`src/rtl/regfile_writeback_port_if.sv`:
```
// Mul/div result handshake into the writeback port: valid/ready with destination and value.
interface regfile_writeback_port_if #(
  parameter int DATA_W = 32
);
  logic              md_valid;
  logic              md_ready;
  logic [4:0]        md_dest;
  logic [DATA_W-1:0] md_result;

  modport master (output md_valid, output md_dest, output md_result, input md_ready);
  modport slave  (input md_valid, input md_dest, input md_result, output md_ready);
endinterface

```
`src/rtl/regfile_writeback_port.sv`:
```
// MEM/WB writeback driver: pipeline results win the register-file write port, mul/div results queue in a FIFO.
// Optional retire counter on output retire_count is built when WB_RETIRE_CNT_EN is defined.
module regfile_writeback_port #(
  parameter int MD_FIFO_DEPTH = 2,
  parameter int DATA_W        = 32
) (
  input  logic              clk,
  input  logic              rst_n,
  input  logic              mem_valid,
  input  logic              mem_reg_write,
  input  logic              mem_to_reg,
  input  logic [4:0]        mem_dest,
  input  logic [DATA_W-1:0] mem_alu_result,
  input  logic [DATA_W-1:0] mem_load_data,
  input  logic [1:0]        mem_load_size,
  input  logic              mem_load_unsigned,
  regfile_writeback_port_if.slave md,
  output logic              md_pending,
  input  logic [4:0]        id_rs_address,
  input  logic [4:0]        id_rt_address,
  output logic [4:0]        dest_address,
  output logic [DATA_W-1:0] writeBack_data,
  output logic              reg_write,
  output logic              fwd_rs_hit,
  output logic              fwd_rt_hit
`ifdef WB_RETIRE_CNT_EN
  ,
  output logic [31:0]       retire_count
`endif
);

  localparam int PTR_W = (MD_FIFO_DEPTH > 1) ? $clog2(MD_FIFO_DEPTH) : 1;
  localparam int CNT_W = PTR_W + 1;
  localparam logic [CNT_W-1:0] DEPTH_C = CNT_W'(MD_FIFO_DEPTH);

  logic [4:0]        fifo_dest [MD_FIFO_DEPTH];
  logic [DATA_W-1:0] fifo_data [MD_FIFO_DEPTH];
  logic [PTR_W-1:0]  wr_ptr_reg;
  logic [PTR_W-1:0]  rd_ptr_reg;
  logic [CNT_W-1:0]  count_reg;
  logic [CNT_W-1:0]  count_next;
  logic              md_ready_reg;

  logic              reg_write_reg;
  logic              reg_write_next;
  logic [4:0]        dest_reg;
  logic [4:0]        dest_next;
  logic [DATA_W-1:0] data_reg;
  logic [DATA_W-1:0] data_next;

  logic [7:0]        byte_lane [4];
  logic [7:0]        sel_byte;
  logic [15:0]       sel_half;
  logic [DATA_W-1:0] load_fmt;

  logic              pipe_commit;
  logic              fifo_pop;
  logic              fifo_push;

  // Little-endian byte lanes of the loaded word
  genvar gi;
  generate
    for (gi = 0; gi < 4; gi++) begin : g_lane
      assign byte_lane[gi] = mem_load_data[8*gi +: 8];
    end
  endgenerate

  assign sel_byte = byte_lane[mem_alu_result[1:0]];
  assign sel_half = mem_alu_result[1] ? mem_load_data[31:16] : mem_load_data[15:0];

  always_comb begin
    load_fmt = mem_load_data;
    case (mem_load_size)
      2'b01: load_fmt = mem_load_unsigned ? {{(DATA_W-16){1'b0}}, sel_half}
                                          : {{(DATA_W-16){sel_half[15]}}, sel_half};
      2'b10: load_fmt = mem_load_unsigned ? {{(DATA_W-8){1'b0}}, sel_byte}
                                          : {{(DATA_W-8){sel_byte[7]}}, sel_byte};
      default: load_fmt = mem_load_data;
    endcase
  end

  assign pipe_commit = mem_valid & mem_reg_write & (mem_dest != 5'd0);
  assign fifo_pop    = ~pipe_commit & (count_reg != '0);
  // Writes to $0 complete the handshake but never occupy a slot
  assign fifo_push   = md.md_valid & md_ready_reg & (md.md_dest != 5'd0);

  always_comb begin
    reg_write_next = 1'b0;
    dest_next      = dest_reg;
    data_next      = data_reg;
    if (pipe_commit) begin
      reg_write_next = 1'b1;
      dest_next      = mem_dest;
      data_next      = mem_to_reg ? load_fmt : mem_alu_result;
    end else if (fifo_pop) begin
      reg_write_next = 1'b1;
      dest_next      = fifo_dest[rd_ptr_reg];
      data_next      = fifo_data[rd_ptr_reg];
    end
  end

  always_comb begin
    case ({fifo_push, fifo_pop})
      2'b10:   count_next = count_reg + CNT_W'(1);
      2'b01:   count_next = count_reg - CNT_W'(1);
      default: count_next = count_reg;
    endcase
  end

  always_ff @(posedge clk) begin
    if (fifo_push) begin
      fifo_dest[wr_ptr_reg] <= md.md_dest;
      fifo_data[wr_ptr_reg] <= md.md_result;
    end
  end

  always_ff @(posedge clk or negedge rst_n) begin
    if (!rst_n) begin
      reg_write_reg <= 1'b0;
      dest_reg      <= 5'd0;
      data_reg      <= '0;
      wr_ptr_reg    <= '0;
      rd_ptr_reg    <= '0;
      count_reg     <= '0;
      md_ready_reg  <= 1'b0;
    end else begin
      reg_write_reg <= reg_write_next;
      dest_reg      <= dest_next;
      data_reg      <= data_next;
      count_reg     <= count_next;
      // Ready tracks the registered count only, so a pop never opens a slot in the same cycle
      md_ready_reg  <= (count_next < DEPTH_C);
      if (fifo_push) begin
        wr_ptr_reg <= wr_ptr_reg + PTR_W'(1);
      end
      if (fifo_pop) begin
        rd_ptr_reg <= rd_ptr_reg + PTR_W'(1);
      end
    end
  end

`ifdef WB_RETIRE_CNT_EN
  logic [31:0] retire_count_reg;

  always_ff @(posedge clk or negedge rst_n) begin
    if (!rst_n) begin
      retire_count_reg <= 32'd0;
    end else if (reg_write_next) begin
      retire_count_reg <= retire_count_reg + 32'd1;
    end
  end

  assign retire_count = retire_count_reg;
`endif

  assign md.md_ready      = md_ready_reg;
  assign md_pending       = (count_reg != '0);
  assign reg_write        = reg_write_reg;
  assign dest_address     = dest_reg;
  assign writeBack_data   = data_reg;

  // ID reads the old value on the write negedge, so the write in flight is forwarded
  assign fwd_rs_hit = reg_write_reg & (dest_reg == id_rs_address) & (id_rs_address != 5'd0);
  assign fwd_rt_hit = reg_write_reg & (dest_reg == id_rt_address) & (id_rt_address != 5'd0);

endmodule
```
`src/flat_wrapper.sv`:
```
// flat-port wrapper written by rule: the top's interface ports become plain ports
module regfile_writeback_port_flat 
#(
  parameter int MD_FIFO_DEPTH = 2,
  parameter int DATA_W        = 32
)
  (clk, rst_n, mem_valid, mem_reg_write, mem_to_reg, mem_dest, mem_alu_result, mem_load_data, mem_load_size, mem_load_unsigned, md_pending, id_rs_address, id_rt_address, dest_address, writeBack_data, reg_write, fwd_rs_hit, fwd_rt_hit, md_md_valid, md_md_dest, md_md_result, md_md_ready);
  regfile_writeback_port_if #(.DATA_W(DATA_W)) md_i ();
  input  logic clk;
  input  logic rst_n;
  input  logic mem_valid;
  input  logic mem_reg_write;
  input  logic mem_to_reg;
  input  logic [4:0] mem_dest;
  input  logic [DATA_W-1:0] mem_alu_result;
  input  logic [DATA_W-1:0] mem_load_data;
  input  logic [1:0] mem_load_size;
  input  logic mem_load_unsigned;
  output logic md_pending;
  input  logic [4:0] id_rs_address;
  input  logic [4:0] id_rt_address;
  output logic [4:0] dest_address;
  output logic [DATA_W-1:0] writeBack_data;
  output logic reg_write;
  output logic fwd_rs_hit;
  output logic fwd_rt_hit;
  input wire logic [$bits(md_i.md_valid)-1:0] md_md_valid;
  input wire logic [$bits(md_i.md_dest)-1:0] md_md_dest;
  input wire logic [$bits(md_i.md_result)-1:0] md_md_result;
  output wire logic [$bits(md_i.md_ready)-1:0] md_md_ready;
  assign md_i.md_valid = md_md_valid;
  assign md_i.md_dest = md_md_dest;
  assign md_i.md_result = md_md_result;
  assign md_md_ready = md_i.md_ready;
  regfile_writeback_port #(.MD_FIFO_DEPTH(MD_FIFO_DEPTH), .DATA_W(DATA_W)) u_core (.clk(clk), .rst_n(rst_n), .mem_valid(mem_valid), .mem_reg_write(mem_reg_write), .mem_to_reg(mem_to_reg), .mem_dest(mem_dest), .mem_alu_result(mem_alu_result), .mem_load_data(mem_load_data), .mem_load_size(mem_load_size), .mem_load_unsigned(mem_load_unsigned), .md(md_i), .md_pending(md_pending), .id_rs_address(id_rs_address), .id_rt_address(id_rt_address), .dest_address(dest_address), .writeBack_data(writeBack_data), .reg_write(reg_write), .fwd_rs_hit(fwd_rs_hit), .fwd_rt_hit(fwd_rt_hit));
endmodule
```
`config.mk`:
```
export PLATFORM = asap7
export DESIGN_NAME = regfile_writeback_port_flat
export DESIGN_NICKNAME = d
export VERILOG_FILES = /design/src/rtl/regfile_writeback_port_if.sv /design/src/rtl/regfile_writeback_port.sv /design/src/flat_wrapper.sv
export SDC_FILE = /design/constraint.sdc
export NUM_CORES = 1
export LEC_CHECK = 0
export BUFFER_PORTS_ARGS = -buffer_cell BUFx2_ASAP7_75t_R
export CORE_MARGIN = 1.2
export CORE_UTILIZATION = 30
export CORNER = BC
export CTS_CLUSTER_DIAMETER = 25
export DETAILED_ROUTE_END_ITERATION = 12
export RECOVER_POWER = 25
export SLEW_MARGIN = 20
export SYNTH_ARGS = -nofsm -noshare
export SYNTH_HDL_FRONTEND = slang
export SYNTH_SLANG_ARGS = --single-unit
```
`constraint.sdc`:
```
# times in ps, capacitances in fF
create_clock -name clk -period 260 [get_ports clk]
set_clock_uncertainty 15 [all_clocks]
set_input_delay 26 -clock clk [delete_from_list [all_inputs] [get_ports clk]]
set_output_delay 26 -clock clk [all_outputs]
set_load 5 [all_outputs]
```
==> reports/results.ini <==
[sta]
setup_ws_ps = 10.46
period_needed_ps = 249.5
timing.final.crit_share = 0.9598
setup_violations = 0
tns_ps = 0
final_hold_viol_count = 0
timing.hold.ws_ps = 1.925
finalMaxSlewViolations = 0
fmax_ghz = 4.007
tightest_slew_ps = 99.86
slew_headroom = 0.6879
grt_setup_unrepaired = no

[grt]
gr-total-overflow = 0
grt_use_total = 0.08240
grt_max_degree = 41
grt_pass1_vias = 7859
grt_first_pass_wirelength_um = 4198

[critical_path]
cpMaxStageDelayCell = DFFASRHQNx1
end_kind = output pin
path_buf_inv = 1
path_delay_family = flip-flops
critical_path_arrival_ps = 209
crit_path_max_incr_delay_ps = 50
worstPathCellList = XOR2x2, OA211x2, AND5x1, BUFx2
worst-endpoint-required_ps = 219
cp_max_fo = 3
r2r_slack_ps = 15
critical_path_class = reg2out
critPathLaunchType = register

[power]
switching_share = 0.3406
power.leakage_nw = 79.71
power_frac_clock = 0.175
powerDensity_nw_per_um2 = 36170
pwr-share-seq = 0.296
p_switching_w = 0.001752
p_int_w = 0.003392
vdd_drop_max_uv = 8967
combPwrFrac = 0.529

[drt]
firstDrtPassIters = 4
drc = 0
vias = 8960
ant_nets = 0
dr_wl_m4_um = 260
wl_per_cell_um = 2.025
via_per_inst = 6.257
drt_iter0_drc = 138
routed_wl_um = 2900
route.m3.wl_um = 1346
wl_m2_um = 1120

[synth]
yosys.area.top_type = DFFHQNx1
async_reset_ff_frac = 0.3675
synth.avg_cell_area_sq_um = 0.1287
syn_inst = 748
ys_seq_elements = 117
ys_seq_area_frac = 0.3936
yosys.area.top_type_share = 0.2242
synthDistinctLibCells = 40
synth.top_cells.by_area = DFFHQNx1 22%, DFFASRHQNx1 17%, AO21x1 12%, NOR2x1 6.7%, OA21x2 5.8%
yosys_most_used_dff = DFFHQNx1
yosys_warnings = 1
synth_area_sq_um = 96.24

[cells_and_area]
num-fill-cells = 1664
largest-register = u_core.fifo_data
final_area_sq_um = 142.2
diodes = 0
drive_above_1_share = 0.5661
area_growth_pct = 47.79
largest_register_ffs = 64
instances_no_fill = 1432
final_nets = 1415

[floorplanning]
ios = 167
initial_core_util = 0.3077
die_area_sq_um = 412.5
die_x_um = 20.31
die_h_um = 20.31
rows = 65
core-area_sq_um = 312.7

[status]
outcome = finished clean

[clock_network]
cts_sinks = 117
h-tree-depth = 4
cts_tree = built
clk_pin_slew_ps = 11
cts_made_buffers = 17
cts_max_path_buffers = 2
root_buffer = BUFx4
insertion_delay_ps = 63

[placement]
postPlaceCellArea_sq_um = 111.2
gp_congestion = 0.5576
place_ws_ps = 35.81
port_buffers = 166
hpwl_um = 2033
dp.cells = 1057

[hold_path]
min_path_type = in2reg

[flow_run]
cap_violations = 0

cell usage in the layout (no fill, tap or decap), types with 2 or more instances in the layout:
cell,n
BUFx2,505
AO21x1,134
INVx1,82
NOR2x1,74
DFFHQNx1,74
OA21x2,55
DFFASRHQNx1,43
TIEHIx1,43
OA211x2,37
NAND2x1,36
AND2x2,32
OR3x1,25
AO21x2,21
BUFx3,20
BUFx10,16
AO22x1,14
AO221x1,13
BUFx6f,10
XNOR2x2,9
AOI21x1,8
AND3x1,5
BUFx4f,5
AND2x4,4
XOR2x2,4
INVx3,3
OR5x1,3
OAI22x1,3
BUFx12,3
OAI21x1,2
AND4x1,2
AO32x1,2
OA22x2,2
BUFx24,2
cells by family after synthesis:
logic type / share of synthesized area
other: 0.0004545
and+or+nand+nor: 0.1780
buffers and inverters: 0.09499
AOI/OAI and AO/OA: 0.3113
xor gates and xnor gates: 0.02166
DFF: 0.3936
cells in the mapped netlist, types with 2 or more instances:
cell type / instances
OR5x1: 3
AO21x1: 134
OR3x1: 25
XNOR2x2: 9
INVx1: 82
AND4x1: 2
AO32x1: 2
AND2x4: 4
AND3x1: 5
BUFx6f: 13
BUFx12f: 2
NOR2x1: 74
OA22x2: 2
DFFASRHQNx1: 43
AO22x1: 14
OAI22x1: 3
AND2x2: 32
DFFHQNx1: 74
OA211x2: 37
XOR2x2: 4
AOI21x1: 8
BUFx3: 13
OA21x2: 55
BUFx2: 24
AO21x2: 21
NAND2x1: 36
AO221x1: 13
OAI21x1: 2
power by group through the flow:
| stage | clock (W) | combinational (W) | sequential (W) |
|---|---|---|---|
| after floorplan | 0 | 0.00198 | 0.00152 |
| after global placement | 0 | 0.00228 | 0.00155 |
| after detailed placement | 0 | 0.00229 | 0.00155 |
| after CTS | 0.000910 | 0.00256 | 0.00152 |
| after global routing | 0.000932 | 0.00284 | 0.00154 |
| final | 0.000902 | 0.00272 | 0.00152 |
final timing paths:
path / startpoint / to / cells past startpoint
max in group asynchronous: rst_n / u_core.dest_address[3] / 5
min: mem_load_data[3] / u_core.writeBack_data[3] / 5
min reg2reg: u_core.fifo_data[0][19] / u_core.fifo_data[0][19] / 2
max: u_core.dest_address[1] / fwd_rt_hit / 4
min in group asynchronous: rst_n / u_core.writeBack_data[9] / 5
max reg2reg: u_core.count_reg[0] / u_core.dest_address[4] / 8
layer usage:
layer | track usage | vias to the layer above | part of all wire
M7 | 0 | - | 0
M6 | 0 | 0 | 0
M5 | 0.03372 | 0 | 0.060
M4 | 0.02474 | 128 | 0.090
M3 | 0.1569 | 505 | 0.46
M2 | 0.1884 | 4739 | 0.39
M1 | - | 3588 | -
layout make-up:
class / instances / area (sq um) / area share
clock buffer: 28 / 5.613 / 0.03946
inverter: 84 / 3.718 / 0.02614
timing repair buffer: 534 / 39.93 / 0.2808
sequential: 117 / 37.88 / 0.2663
tap: 130 / 3.791 / 0.02665
tie: 43 / 1.881 / 0.01322
clock inverter: 3 / 0.2479 / 0.001743
multi-input combinational: 493 / 49.18 / 0.3457
worst min-delay path, stage by stage:
cell and delay [ps]:
BUFx2 12, AO21x1 13, AO21x1 14, AO22x1 13
BUFx2 12
stage by stage:
step                      total power, W    util
after detailed placement        0.003838  0.3557
after CTS                       0.004995  0.4281
after global routing            0.005310  0.4548
after floorplan                 0.003503       -
final                           0.005145  0.4548
after global placement          0.003829  0.3557
what timing repair did:
item                                    CTS  global route
endpoints found under the hold margin   133            35
pin swaps                                 0             2
resized for setup                         1             0
hold buffers                            223           115
setup buffers                             6             0
endpoints found under the setup margin    1             1
Power figures use the tool's default switching activity.
